**src/rtl/object_state_renderer.sv**
```systemverilog
// Object-state consumer: snapshots the per-frame object state, normalises the scrolled y
// into [0,height) with a small FSM, then renders hit/offsets/ROM address per pixel.
module object_state_renderer #(
  parameter int FIELD_W       = 11,
  parameter int ADDR_W        = 18,
  parameter int MAX_NORM_ITER = 31
) (
  input  logic                    clk,
  input  logic                    resetN,
  input  logic                    frame_start,
  input  logic [0:4][0:FIELD_W-1] obj_state,
  input  logic                    pixel_valid,
  input  logic [FIELD_W-1:0]      pixelX,
  input  logic [FIELD_W-1:0]      pixelY,
  output logic                    draw_valid,
  output logic                    drawing_request,
  output logic [FIELD_W-1:0]      img_id_out,
  output logic [FIELD_W-1:0]      offsetX,
  output logic [FIELD_W-1:0]      offsetY,
  output logic [ADDR_W-1:0]       rom_addr,
  output logic                    busy,
  output logic                    norm_err,
  output logic [1:0]              dbg_state
);
  // Pixel stream is valid-only with no backpressure: a pixel is accepted on every cycle
  // pixel_valid is high and its result appears with draw_valid exactly two cycles later.
  localparam int YW     = FIELD_W + 2;
  localparam int ITER_W = $clog2(MAX_NORM_ITER + 2);
  localparam logic [ITER_W-1:0] ITER_MAX = ITER_W'(MAX_NORM_ITER);

  typedef enum logic [1:0] {ST_IDLE = 2'd0, ST_NORM = 2'd1, ST_READY = 2'd2} state_e;

  state_e                   state_q, state_d;
  logic [ITER_W-1:0]        iter_q, iter_d;
  logic signed [YW-1:0]     y_norm_q, y_norm_d;
  logic                     norm_err_q, norm_err_d;
  logic [FIELD_W-1:0]       img_id_q, img_id_d, x_q, x_d, width_q, width_d, height_q, height_d;
  logic [FIELD_W-1:0]       y_in;

  logic signed [YW-1:0]     height_s, dy_raw, dy_wrap;
  logic [FIELD_W:0]         x_end;
  logic                     hit_x, hit_y, y_neg, in_range;

  logic                     s1_valid_q, s1_valid_d, s1_hit_q, s1_hit_d;
  logic [FIELD_W-1:0]       s1_offx_q, s1_offx_d, s1_dy_q, s1_dy_d;
  logic [FIELD_W-1:0]       s1_width_q, s1_width_d, s1_img_q, s1_img_d;

  logic                     dv_q, dv_d, dr_q, dr_d;
  logic [FIELD_W-1:0]       img_out_q, img_out_d, offx_q, offx_d, offy_q, offy_d;
  logic [ADDR_W-1:0]        addr_q, addr_d;
  logic [2*FIELD_W-1:0]     prod;

  assign y_in = obj_state[2];

  always_ff @(posedge clk) begin
    if (!resetN) begin
      state_q    <= ST_IDLE;
      iter_q     <= '0;
      y_norm_q   <= '0;
      norm_err_q <= 1'b0;
      img_id_q   <= '0;
      x_q        <= '0;
      width_q    <= '0;
      height_q   <= '0;
    end else begin
      state_q    <= state_d;
      iter_q     <= iter_d;
      y_norm_q   <= y_norm_d;
      norm_err_q <= norm_err_d;
      img_id_q   <= img_id_d;
      x_q        <= x_d;
      width_q    <= width_d;
      height_q   <= height_d;
    end
  end

  // One add or subtract of height per NORM cycle until y_norm lands in [0,height).
  always_comb begin
    state_d    = state_q;
    iter_d     = iter_q;
    y_norm_d   = y_norm_q;
    norm_err_d = 1'b0;
    img_id_d   = img_id_q;
    x_d        = x_q;
    width_d    = width_q;
    height_d   = height_q;
    if (frame_start) begin
      img_id_d = obj_state[0];
      x_d      = obj_state[1];
      width_d  = obj_state[3];
      height_d = obj_state[4];
      y_norm_d = {{2{y_in[FIELD_W-1]}}, y_in};
      iter_d   = '0;
      state_d  = ST_NORM;
    end else if (state_q == ST_NORM) begin
      if (width_q == '0 || height_q == '0 || in_range) begin
        state_d = ST_READY;
      end else if (iter_q > ITER_MAX) begin
        y_norm_d   = '0;
        norm_err_d = 1'b1;
        state_d    = ST_READY;
      end else begin
        iter_d   = iter_q + ITER_W'(1);
        y_norm_d = y_neg ? y_norm_q + height_s : y_norm_q - height_s;
      end
    end
  end

  always_comb begin
    height_s = $signed({2'b00, height_q});
    y_neg    = y_norm_q[YW-1];
    in_range = !y_neg && (y_norm_q < height_s);
    x_end    = {1'b0, x_q} + {1'b0, width_q};
    hit_x    = (pixelX >= x_q) && ({1'b0, pixelX} < x_end);
    dy_raw   = $signed({2'b00, pixelY}) - y_norm_q;
    dy_wrap  = dy_raw[YW-1] ? dy_raw + height_s : dy_raw;
    hit_y    = dy_wrap < height_s;
    s1_valid_d = pixel_valid;
    s1_hit_d   = pixel_valid && hit_x && hit_y && (state_q == ST_READY) &&
                 (width_q != '0) && (height_q != '0);
    s1_offx_d  = pixelX - x_q;
    s1_dy_d    = dy_wrap[FIELD_W-1:0];
    s1_width_d = width_q;
    s1_img_d   = img_id_q;
  end

  always_comb begin
    prod      = {{FIELD_W{1'b0}}, s1_dy_q} * {{FIELD_W{1'b0}}, s1_width_q};
    dv_d      = s1_valid_q;
    dr_d      = s1_hit_q;
    img_out_d = '0;
    offx_d    = '0;
    offy_d    = '0;
    addr_d    = '0;
    if (s1_hit_q) begin
      img_out_d = s1_img_q;
      offx_d    = s1_offx_q;
      offy_d    = s1_dy_q;
      addr_d    = ADDR_W'(prod + {{FIELD_W{1'b0}}, s1_offx_q});
    end
  end

  // Stage 1 captures everything it needs, so a later frame_start cannot disturb pixels in flight.
  always_ff @(posedge clk) begin
    if (!resetN) begin
      s1_valid_q <= 1'b0;
      s1_hit_q   <= 1'b0;
      s1_offx_q  <= '0;
      s1_dy_q    <= '0;
      s1_width_q <= '0;
      s1_img_q   <= '0;
      dv_q       <= 1'b0;
      dr_q       <= 1'b0;
      img_out_q  <= '0;
      offx_q     <= '0;
      offy_q     <= '0;
      addr_q     <= '0;
    end else begin
      s1_valid_q <= s1_valid_d;
      s1_hit_q   <= s1_hit_d;
      s1_offx_q  <= s1_offx_d;
      s1_dy_q    <= s1_dy_d;
      s1_width_q <= s1_width_d;
      s1_img_q   <= s1_img_d;
      dv_q       <= dv_d;
      dr_q       <= dr_d;
      img_out_q  <= img_out_d;
      offx_q     <= offx_d;
      offy_q     <= offy_d;
      addr_q     <= addr_d;
    end
  end

  always_comb begin
    busy            = (state_q == ST_NORM);
    norm_err        = norm_err_q;
    dbg_state       = state_q;
    draw_valid      = dv_q;
    drawing_request = dr_q;
    img_id_out      = img_out_q;
    offsetX         = offx_q;
    offsetY         = offy_q;
    rom_addr        = addr_q;
  end
endmodule
```
**config.mk**
```make
export PLATFORM = ihp-sg13g2
export DESIGN_NAME = object_state_renderer
export DESIGN_NICKNAME = d
export VERILOG_FILES = /design/src/rtl/object_state_renderer.sv
export SDC_FILE = /design/constraint.sdc
export NUM_CORES = 1
export LEC_CHECK = 0
export BUFFER_PORTS_ARGS = -buffer_cell sg13g2_buf_1
export CORE_AREA = 17 17 349 352
export DETAILED_ROUTE_END_ITERATION = 10
export DIE_AREA = 0 0 366 369
export PLACE_DENSITY = 0.35
export SLEW_MARGIN = 10
export SYNTH_ARGS = -nofsm -noshare
export SYNTH_HDL_FRONTEND = slang
export SYNTH_SLANG_ARGS = --single-unit
export TNS_END_PERCENT = 1
```
**constraint.sdc**
```tcl
create_clock -name clk -period 6 [get_ports clk]
set_input_delay 0.3 -clock clk [delete_from_list [all_inputs] [get_ports clk]]
set_output_delay 0.3 -clock clk [all_outputs]
set_load 0.05 [all_outputs]
```
==> results.sh, run 1 <==
export IMPL_status="finished, violations left"
export IMPL_violations="fanout limit"
export IMPL_syn_instance_count=2130
export IMPL_die_h_microns=369
export IMPL_syn_to_final_growth_pct=12.3
export IMPL_power_mw=3.94
export IMPL_synthFlopType="dfrbpq_1"
export IMPL_clk_pin_slew_ns=0.02
export IMPL_antenna_cells=0
export IMPL_synth_cell_types=37
export IMPL_crit_family="compound AO/OA/AOI/OAI gates"
export IMPL_drv_fanout=1
export IMPL_p_switching_mw=0.932
export IMPL_synth_seq_area_share_pct=29.7
export IMPL_p_per_area_mw_per_mm2=129
export IMPL_vias=13600
export IMPL_dp_hpwl_microns=51900
export IMPL_slowest_stage="a221oi_1"
export IMPL_final_max_slew_viol_count=0
export IMPL_num_nets_final=2472
export IMPL_arrival_ns=4.40
export IMPL_vias_per_cell=5.70
export IMPL_track_usage_pct=6.02
export IMPL_cts_sinks=165
export IMPL_setup_viol=0
export IMPL_grt_pass1_wl_microns=94800
export IMPL_gr_total_overflow=0
export IMPL_hold_path_class="input pin to flip-flop"
export IMPL_synth_top_area_share_pct=29.7
export IMPL_relSlewSlack_pct=79.5
export IMPL_wl_metal2_microns=32800
export IMPL_final_hold_violation_count=0
export IMPL_cp_cell_sequence="buf_1 > a22oi_1 > o21ai_1 > xnor2_1 > xnor2_1 > a21o_1 > a221oi_1 > nor2_2 > a21oi_1 > a221oi_1 > nor4_2 > o21ai_1 > a221oi_1 > a221oi_1 > nor4_2 > nor4_2 > a21o_1 > a221oi_1 > xnor2_1 > nor2_1"
export IMPL_wl_per_cell_microns=26.2
export IMPL_synth_common_cells="nand2_1, xnor2_1, o21ai_1"
export IMPL_skew_ns=0.0440
export IMPL_max_stage_delay_ns=0.42
export IMPL_ir_drop_uv=2400
export IMPL_yosysWarnings=1
export IMPL_syn_area_sq_mm=0.0272
export IMPL_grt_max_degree=17
export IMPL_dr_pass1_iters=4
export IMPL_ys_ff_latch=165
export IMPL_dr_wl_metal3_microns=29400
export IMPL_cts_buffers=49
export IMPL_die_area_sq_mm=0.135
export IMPL_p_int_mw=3.00
export IMPL_start_util_pct=24.7
export IMPL_power_share_clock_pct=41.9
export IMPL_cpMostUsedCell="a221oi_1"
export IMPL_cts_tree="built"
export IMPL_routed_wl_metal4_microns=460
export IMPL_worstSkewPairLatency_ns=0.33
export IMPL_well_tap_count=0
export IMPL_fin_crit_sh_pct=70.4
export IMPL_fin_setup_tns_ns=0
export IMPL_die_width_microns=366
export IMPL_core_sq_mm=0.110
export IMPL_antenna_found_initial=3
export IMPL_core_rowCount=88
export IMPL_crit_fanout=8
export IMPL_gp_congestion=0.492
export IMPL_drive_above_1_share_pct=2.55
export IMPL_cts_setup_buffers=0
export IMPL_synth_top_cells_by_area="dfrbpq_1, xnor2_1, nand2_1, o21ai_1, a21oi_1"
export IMPL_crit_type="flip-flop to flip-flop"
export IMPL_cp_start_kind="flip-flop"
export IMPL_post_route_min_period_ns=4.22
export IMPL_yosysMostFrequentCell="nand2_1"
export IMPL_seqPwrFrac_pct=40.8
export IMPL_yosysTopAreaCell="dfrbpq_1"
export IMPL_fillers=7716
export IMPL_crit_required_ns=6.17
export IMPL_cts_buffer_depth=3
export IMPL_p_leak_nw=5080
export IMPL_cts_root_buf="buf_16"
export IMPL_ctsResizeCount=0
export IMPL_max_clock_freq_mhz=237
export IMPL_h_tree_depth=5
export IMPL_wirelength_microns=62700
export IMPL_rsz0062_at_grt="false"
export IMPL_antenna_left=0
export IMPL_critPathCaptureType="flip-flop"
export IMPL_pin_count=138
export IMPL_port_buffers=137
export IMPL_crit_buf_inv=1
export IMPL_drc=0
export IMPL_worst_pin_slew_ns=0.515
export IMPL_first_global_vias=14000
export IMPL_drt_iter0_drc=463
export IMPL_swShare_pct=23.7
export IMPL_avgSynthCellArea_sq_um=12.8
export IMPL_pwr_share_comb_pct=17.3
export IMPL_cap_violations=0
placed cells by master, fill, tap and decap left out, types with 5 or more instances in the layout:
master         netlist  final
mux2_1              12     12
nand3_1             53     53
or4_1                5      5
dfrbpq_1           165    165
a21o_1              33     33
nand2b_1            52     52
tiehi                1    165
a21oi_1            185    185
a221oi_1            33     33
and3_1               9      9
nor2b_1             32     32
nand3b_1             6      6
nor4_2               5      5
nor2_1             179    179
dlygate4sd3_1        0      7
nor4_1              11     11
or3_1                5      5
a22oi_1             40     40
or2_1               27     27
nand2_1            323    323
o21ai_1            191    191
inv_1               60     65
buf_1              176    271
buf_16               1     49
nand4_1             26     26
xnor2_1            231    231
and2_1              92     92
nor3_1              44     44
xor2_1              69     69
sequential cells by signal (all words and copies together) (netlist names):
| name | cells |
|---|---|
| s1_width_q | 11 |
| x_q | 11 |
| rom_addr | 18 |
| y_norm_q | 13 |
| img_id_out | 11 |
| s1_offx_q | 11 |
| height_q | 11 |
| draw_valid | 1 |
| dr_d | 1 |
| s1_img_q | 11 |
| offsetY | 11 |
| s1_width_d | 11 |
| drawing_request | 1 |
| norm_err | 1 |
| dbg_state | 2 |
| iter_q | 6 |
| offsetX | 11 |
| img_id_q | 11 |
| s1_dy_q | 11 |
| dv_d | 1 |
layout make-up:
cell class	instances	area [sq um]	area share, %
inverters	60	327	1.07
repair buffers	278	2080	6.81
flip-flops and latches	165	8080	26.4
clock inverters	5	27.2	0.0890
clock buffers	49	2220	7.27
multi-input cells	1672	16600	54.4
tie cells	165	1200	3.92
through the flow:
step | instances | setup slack [ns] | instance area, sq um | hold WS (ns) | util [%]
4_1_cts | 2387 | 1.78 | 30500 | 0.0629 | 27.6
2_1_floorplan | 2294 | 2.79 | 28400 | 0.244 | -
5_1_grt | 2394 | 1.28 | 30600 | 0.00174 | 27.7
3_5_place_dp | 2333 | 1.78 | 28200 | 0.252 | 25.6
6_report | 2394 | 1.78 | 30600 | 0.153 | 27.7
3_3_place_gp | 2333 | 1.87 | 28200 | 0.254 | 25.6
what timing repair did:
| item | CTS | global route |
|---|---|---|
| hold buffers | 0 | 7 |
| endpoints found under the setup margin | 0 | 0 |
| endpoints found under the hold margin | 0 | 7 |
tightest hold or removal path, stage by stage:
cell	delay, ns
buf_1	0.05
nand2_1	0.04
a21oi_1	0.05
power by group through the flow:
stage	clock, mW	combinational [mW]	sequential [mW]
floorplan	0	0.600	1.58
global placement	0	0.682	1.62
detailed placement	0	0.684	1.62
CTS	1.69	0.686	1.61
global route	1.74	0.768	1.62
finish	1.65	0.681	1.61
routing by layer:
metal,vias to the layer above,share of wire (%),global-route usage [%]
Metal4,0,0.73,0
Metal3,99,47,10.5
Metal5,-,0,0
Metal1,7504,-,-
Metal2,6041,52,13.8
logic make-up (layout without fill, tap and decap cells):
family                 Yosys count  count (layout)  share of synthesized area, %
AO/OA/AOI/OAI                  484             484                          17.5
flip-flops                     165             165                          29.7
AND/OR/NAND/NOR                876             876                          26.8
multiplexers                    12              12                         0.800
other                            1             165                        0.0267
buffers and inverters          292             392                          9.18
XOR/XNOR                       300             300                          16.0
final timing paths:
| path | start | end | slack, ns | cells after the start |
|---|---|---|---|---|
| setup / recovery | s1_dy_q[2] | rom_addr[17] | 1.78 | 20 |
| hold reg to reg | s1_img_q[4] | img_id_out[4] | 0.25 | 1 |
| hold / removal | obj_state[7] | height_q[7] | 0.15 | 3 |
| setup reg to reg | s1_dy_q[2] | rom_addr[17] | 1.78 | 20 |
Power figures use the tool's default switching activity.
==> inputs of run 2 (changes only) <==
- ABC_AREA: unset -> 1
- CORE_AREA: 17 17 349 352 -> 17 17 325 328
- DIE_AREA: 0 0 366 369 -> 0 0 342 345
- PLACE_DENSITY: 0.35 -> 0.36
- clock period: 6 -> 3.9 ns (I/O delays scaled with it)
==> run 2 against run 1 <==
Net effect:
- the run still ends with fanout limit unresolved
- flip-flop and latch count unchanged
- maximum frequency up 25%
- global-route usage grew 0.20 points
- non-clock buffer count is 64 lower
- critical path depth rose by 7
- power rose by 61%
==> results.sh, run 2 <==
export IMPL_clk_pin_slew_ns=0.02
export IMPL_grt_max_degree=17
export IMPL_relSlewSlack_pct=85.5
export IMPL_num_nets_final=2296
export IMPL_setup_viol=0
export IMPL_seqPwrFrac_pct=39.8
export IMPL_syn_area_sq_mm=0.0234
export IMPL_p_switching_mw=1.59
export IMPL_dpl_cell_area_sq_mm=0.0251
export IMPL_final_cell_mix="nand2_1, inv_1, buf_1, nor2_1"
export IMPL_dr_wl_metal3_microns=25600
export IMPL_cts_sinks=165
export IMPL_reg2reg_from="s1_width_q[0]"
export IMPL_critPathLaunch="s1_width_q[0]"
export IMPL_synth_common_cells="nand2_1, inv_1, nor2_1"
export IMPL_largest_reg_flops=18
export IMPL_synth_comb_area_leader="simple AND/OR/NAND/NOR gates"
export IMPL_ir_drop_uv=9490
export IMPL_final_hold_violation_count=0
export IMPL_slowest_stage="dfrbpq_1"
export IMPL_wl_metal2_microns=28600
export IMPL_fin_setup_tns_ns=0
export IMPL_max_stage_delay_ns=0.24
export IMPL_ys_ff_latch=165
export IMPL_yosysWarnings=1
export IMPL_yosysMostFrequentCell="nand2_1"
export IMPL_dp_hpwl_microns=45800
export IMPL_die_area_sq_mm=0.118
export IMPL_routed_wl_metal4_microns=622
export IMPL_design_area_sq_mm=0.0275
export IMPL_gp_congestion=0.489
export IMPL_synth_xor_area_share_pct=13.3
export IMPL_synthFlopType="dfrbpq_1"
export IMPL_synth_cell_types=34
export IMPL_h_tree_depth=5
export IMPL_dr_pass1_iters=4
export IMPL_skew_ns=0.0102
export IMPL_track_usage_pct=6.22
export IMPL_antenna_cells=0
export IMPL_reg2reg_depth=27
export IMPL_first_global_vias=12200
export IMPL_vias_per_cell=5.24
export IMPL_final_max_slew_viol_count=0
export IMPL_swShare_pct=25.1
export IMPL_pin_count=138
export IMPL_syn_instance_count=1883
export IMPL_crit_type="flip-flop to flip-flop"
export IMPL_max_clock_freq_mhz=295
export IMPL_synth_top_area_share_pct=34.5
export IMPL_vias=11600
export IMPL_power_share_clock_pct=40.3
export IMPL_synth_simple_gate_area_share_pct=28.3
export IMPL_wirelength_microns=54900
export IMPL_drv_fanout=1
export IMPL_p_leak_nw=4250
export IMPL_crit_fanout=8
export IMPL_p_int_mw=4.75
export IMPL_pwr_share_comb_pct=19.9
export IMPL_die_width_microns=342
export IMPL_hp_start="pixel_valid"
export IMPL_antenna_left=0
export IMPL_worst_pin_slew_ns=0.363
export IMPL_antenna_found_initial=0
export IMPL_violations="fanout limit"
export IMPL_die_h_microns=345
export IMPL_cpMostUsedCell="nand3_1"
export IMPL_final_common_cell="nand2_1"
export IMPL_syn_to_final_growth_pct=17.2
export IMPL_cp_start_kind="flip-flop"
export IMPL_cts_root_buf="buf_16"
export IMPL_core_rowCount=81
export IMPL_avgSynthCellArea_sq_um=12.4
export IMPL_p_per_area_mw_per_mm2=231
export IMPL_well_tap_count=0
export IMPL_cts_buffer_depth=3
export IMPL_fillers=6657
export IMPL_fin_crit_sh_pct=86.9
export IMPL_rsz0062_at_grt="false"
export IMPL_crit_required_ns=4.09
export IMPL_critPathCaptureType="flip-flop"
export IMPL_synth_top_cells_by_area="dfrbpq_1, nand2_1, xnor2_1, a21oi_1, inv_1"
export IMPL_drc=0
export IMPL_cap_violations=0
export IMPL_grt_pass1_wl_microns=82700
export IMPL_core_sq_mm=0.0942
export IMPL_cts_buffers=49
export IMPL_cts_tree="built"
export IMPL_gr_total_overflow=0
export IMPL_hold_depth=3
export IMPL_final_setup_worst_slack_ns=0.511
export IMPL_power_mw=6.34
export IMPL_wl_per_cell_microns=24.7
export IMPL_start_util_pct=24.9
export IMPL_yosysTopAreaCell="dfrbpq_1"
export IMPL_drt_iter0_drc=374
export IMPL_drive_above_1_share_pct=5.23
export IMPL_place_ws_ns=0.477
export IMPL_synth_compound_area_share_pct=13.3
export IMPL_worstSkewPairLatency_ns=0.31
export IMPL_muxShareOfSynthArea_pct=0.0775
export IMPL_post_route_min_period_ns=3.39
export IMPL_port_buffers=137
export IMPL_status="finished, violations left"
export IMPL_hold_path_class="input pin to flip-flop"
export IMPL_synth_seq_area_share_pct=34.5
export IMPL_arrival_ns=3.58
-- run 2: path summary, 6_finish.rpt --
check,end,slack (ns)
worst max-delay path,rom_addr[17],0.51
worst min-delay path,dv_d,0.05
worst max register to register,rom_addr[17],0.51
worst min register to register,img_id_out[7],0.26
-- run 2: what timing repair did --
action,CTS,global route
setup buffers,0,0
endpoints found under the hold margin,7,1
resized for setup,0,0
hold buffers,7,1
-- run 2: critical path: cells and delay by family (launching register included) --
| kind | cells | cell delay, ns |
|---|---|---|
| and+or+nand+nor | 18 | 1.72 |
| AOI/OAI and AO/OA | 5 | 0.63 |
| xor gates and xnor gates | 3 | 0.46 |
| DFF | 1 | 0.24 |
| buffers and inverters | 1 | 0.22 |
-- run 2: layout make-up --
type                       instances  area (sq um)  area share, %
clock inverter                     5          27.2         0.0991
multi-input combinational       1359         12900           46.9
clock buffer                      49          2220           8.09
timing repair buffer             214          1630           5.92
sequential                       165          8080           29.4
tie                              165          1200           4.36
inverter                         261          1420           5.19
-- run 2: cell families (layout without fill, tap and decap cells) --
group | Yosys count | after routing
other | 1 | 165
buffers and inverters | 358 | 529
multiplexers | 1 | 1
XOR/XNOR | 215 | 215
AO/OA/AOI/OAI | 330 | 330
AND/OR/NAND/NOR | 813 | 813
flip-flops | 165 | 165
-- run 2: layer usage --
layer	vias up	part of all wire, %	global-route usage, %
Metal3	74	47	10.8
Metal2	5071	52	14.4
Metal5	-	0	0
Metal1	6488	-	-
Metal4	0	1.1	0.0793
-- run 2: stage by stage --
step	util (%)	hold slack, ns	instances
after floorplan	-	0.241	2047
after global placement	26.6	0.251	2156
after detailed placement	26.6	0.251	2156
after CTS	29.1	0.00105	2217
after global routing	29.2	0.00985	2218
final	29.2	0.0455	2218
-- run 2: power groups by stage --
stage	sequential, mW	clock (mW)	combinational [mW]
6_report	2.53	2.55	1.26
3_5_place_dp	2.55	0	1.27
2_1_floorplan	2.47	0	1.08
3_3_place_gp	2.55	0	1.26
5_1_grt	2.55	2.70	1.43
4_1_cts	2.53	2.61	1.28
==> inputs of run 3 (changes only) <==
- CORE_AREA: 17 17 325 328 -> 17 17 260 263
- DIE_AREA: 0 0 342 345 -> 0 0 277 280
- PLACE_DENSITY: 0.36 -> 0.63
- REMOVE_ABC_BUFFERS: unset -> 1
==> run 3 against run 2 <==
Net effect:
- the flow still finishes with violations (fanout limit)
- flip-flop and latch count unchanged
- die area decreased by 34%
- hold slack got worse by 0.0029 ns
- core utilization increased by 17 points
- register-to-register slack improved by 0.27 ns
- final area decreased by 1.6%
- highest routed layer unchanged
- critical path type unchanged
- first-iteration DRC count increased by 32%
==> results.sh, run 3 (synthesis gave the netlist of run 2 again) <==
export IMPL_arrival_ns=3.37
export IMPL_worst_pin_slew_ns=0.450
export IMPL_slowest_stage="dfrbpq_1"
export IMPL_post_route_min_period_ns=3.12
export IMPL_wl_per_cell_microns=20.3
export IMPL_critPathCaptureType="flip-flop"
export IMPL_cpMostUsedCell="xnor2_1"
export IMPL_violations="fanout limit"
export IMPL_crit_fanout=7
export IMPL_routed_wl_metal4_microns=1370
export IMPL_pin_count=138
export IMPL_port_buffers=137
export IMPL_wl_metal2_microns=24600
export IMPL_wirelength_microns=45300
export IMPL_cts_sinks=165
export IMPL_cap_violations=0
export IMPL_first_global_vias=11700
export IMPL_gp_congestion=0.500
export IMPL_worstSkewPairLatency_ns=0.38
export IMPL_fin_crit_sh_pct=80.0
export IMPL_rsz0062_at_grt="false"
export IMPL_grt_max_degree=17
export IMPL_cts_root_buf="buf_8"
export IMPL_hold_path_class="input pin to flip-flop"
export IMPL_dr_pass1_iters=5
export IMPL_h_tree_depth=5
export IMPL_final_cells=2233
export IMPL_setup_viol=0
export IMPL_crit_buf_inv=1
export IMPL_vias=11800
export IMPL_reg2reg_from="s1_dy_q[3]"
export IMPL_globalRoutemetal2Util_pct=19.8
export IMPL_cts_buffer_depth=3
export IMPL_cts_tree="built"
export IMPL_largest_reg_flops=18
export IMPL_final_cell_mix="nand2_1, inv_1, buf_1, nor2_1"
export IMPL_antenna_left=0
export IMPL_max_stage_delay_ns=0.29
export IMPL_cts_setup_buffers=0
export IMPL_drt_iter0_drc=493
export IMPL_p_per_area_mw_per_mm2=206
export IMPL_clk_pin_slew_ns=0.03
export IMPL_core_sq_mm=0.0586
export IMPL_antenna_cells=0
export IMPL_max_clock_freq_mhz=321
export IMPL_hp_start="pixelX[0]"
export IMPL_critPathLaunch="s1_dy_q[3]"
export IMPL_well_tap_count=0
export IMPL_crit_required_ns=4.16
export IMPL_cts_buffers=49
export IMPL_grt_pass1_wl_microns=72100
export IMPL_vias_per_cell=5.27
export IMPL_core_rowCount=64
export IMPL_ir_drop_uv=7000
export IMPL_dp_hpwl_microns=37400
export IMPL_skew_ns=0.00973
export IMPL_die_width_microns=277
export IMPL_drv_fanout=1
export IMPL_grt_busiest_layer="Metal2"
export IMPL_p_leak_nw=2080
export IMPL_dr_wl_metal3_microns=19300
export IMPL_cp_cell_sequence="buf_1 > nand2_2 > xnor2_1 > xnor2_1 > nand2b_1 > nand2_2 > xor2_1 > xnor2_1 > xnor2_1 > xnor2_1 > xnor2_1 > xnor2_1 > xnor2_1 > nand2_2 > nand3_1 > nand3_1 > nand3_1 > nand3_1 > nand3_1 > nand3_1 > nand2_2 > nand2_1 > nand2b_2 > nor2b_2"
export IMPL_die_h_microns=280
export IMPL_gr_total_overflow=0
export IMPL_final_common_cell="nand2_1"
export IMPL_syn_to_final_growth_pct=15.3
export IMPL_drive_above_1_share_pct=5.19
export IMPL_relSlewSlack_pct=82.0
export IMPL_die_area_sq_mm=0.0776
export IMPL_track_usage_pct=7.83
export IMPL_fin_setup_tns_ns=0
export IMPL_num_nets_final=2311
export IMPL_status="finished, violations left"
export IMPL_dpl_cell_count=2153
export IMPL_cp_start_kind="flip-flop"
export IMPL_drc=0
export IMPL_crit_family="XOR/XNOR gates"
export IMPL_use_metal4_pct=0.0787
export IMPL_grt_use_metal3_pct=12.3
export IMPL_start_util_pct=39.9
export IMPL_final_hold_violation_count=0
export IMPL_final_max_slew_viol_count=0
export IMPL_antenna_found_initial=0
export IMPL_crit_type="flip-flop to flip-flop"
-- run 3: cell types whose count changed in the layout (fill, tap and decap cells not counted), sizes merged --
cell         previous run  this run
dlygate4sd3             8        26
buf                   255       252
-- run 3: metrics by stage --
step | cell area (sq um) | hold WS (ns) | power, mW | util, % | worst slack, ns
floorplan | 23600 | 0.239 | 3.46 | - | 1.22
global placement | 25100 | 0.249 | 3.72 | 42.7 | 0.868
detailed placement | 25100 | 0.248 | 3.76 | 42.7 | 0.798
CTS | 27000 | 0.0000434 | 5.59 | 46.0 | 0.783
global route | 27000 | 0.0136 | 5.84 | 46.1 | 0.391
finish | 27000 | 0.0426 | 5.56 | 46.1 | 0.781
-- run 3: per-layer routing --
layer   share of wire [%]  vias to the layer above
Metal5                  0                        -
Metal4                3.0                        0
Metal3                 43                      222
Metal2                 54                     5032
Metal1                  -                     6515
-- run 3: worst paths after layout --
check / to / slack [ns] / cells after the start
hold / removal: s1_offx_q[0] / 0.04 / 3
hold reg to reg: draw_valid / 0.25 / 2
setup reg to reg: rom_addr[17] / 0.78 / 24
setup / recovery: rom_addr[17] / 0.78 / 24
-- run 3: cell type report --
class                      count  area, sq um
clock buffer                  49         1500
sequential                   165         8080
timing repair buffer         229         1900
clock inverter                 5         27.2
multi-input combinational   1359        12900
tie                          165         1200
fill                        3680        31600
inverter                     261         1420
-- run 3: worst register-to-register path: stages (launching register included) --
cell and delay, ns:
dfrbpq_1 0.29, buf_1 0.21, nand2_2 0.10, xnor2_1 0.14, xnor2_1 0.12, nand2b_1 0.19, nand2_2 0.06, xor2_1 0.14
xnor2_1 0.16, xnor2_1 0.14, xnor2_1 0.15, xnor2_1 0.12, xnor2_1 0.13, xnor2_1 0.15, nand2_2 0.10, nand3_1 0.06
nand3_1 0.12, nand3_1 0.08, nand3_1 0.10, nand3_1 0.08, nand3_1 0.11, nand2_2 0.05, nand2_1 0.06, nand2b_2 0.03
nor2b_2 0.09
-- run 3: power by group --
part	total (mW)	switching, mW	internal (mW)
registers	2.52	0.0949	2.42
clock network	1.79	0.573	1.22
logic	1.24	0.738	0.506
-- run 3: timing repair --
| item | CTS | global route |
|---|---|---|
| gates resized for setup | 0 | 0 |
| hold endpoints to repair | 25 | 1 |
| hold buffers | 25 | 1 |
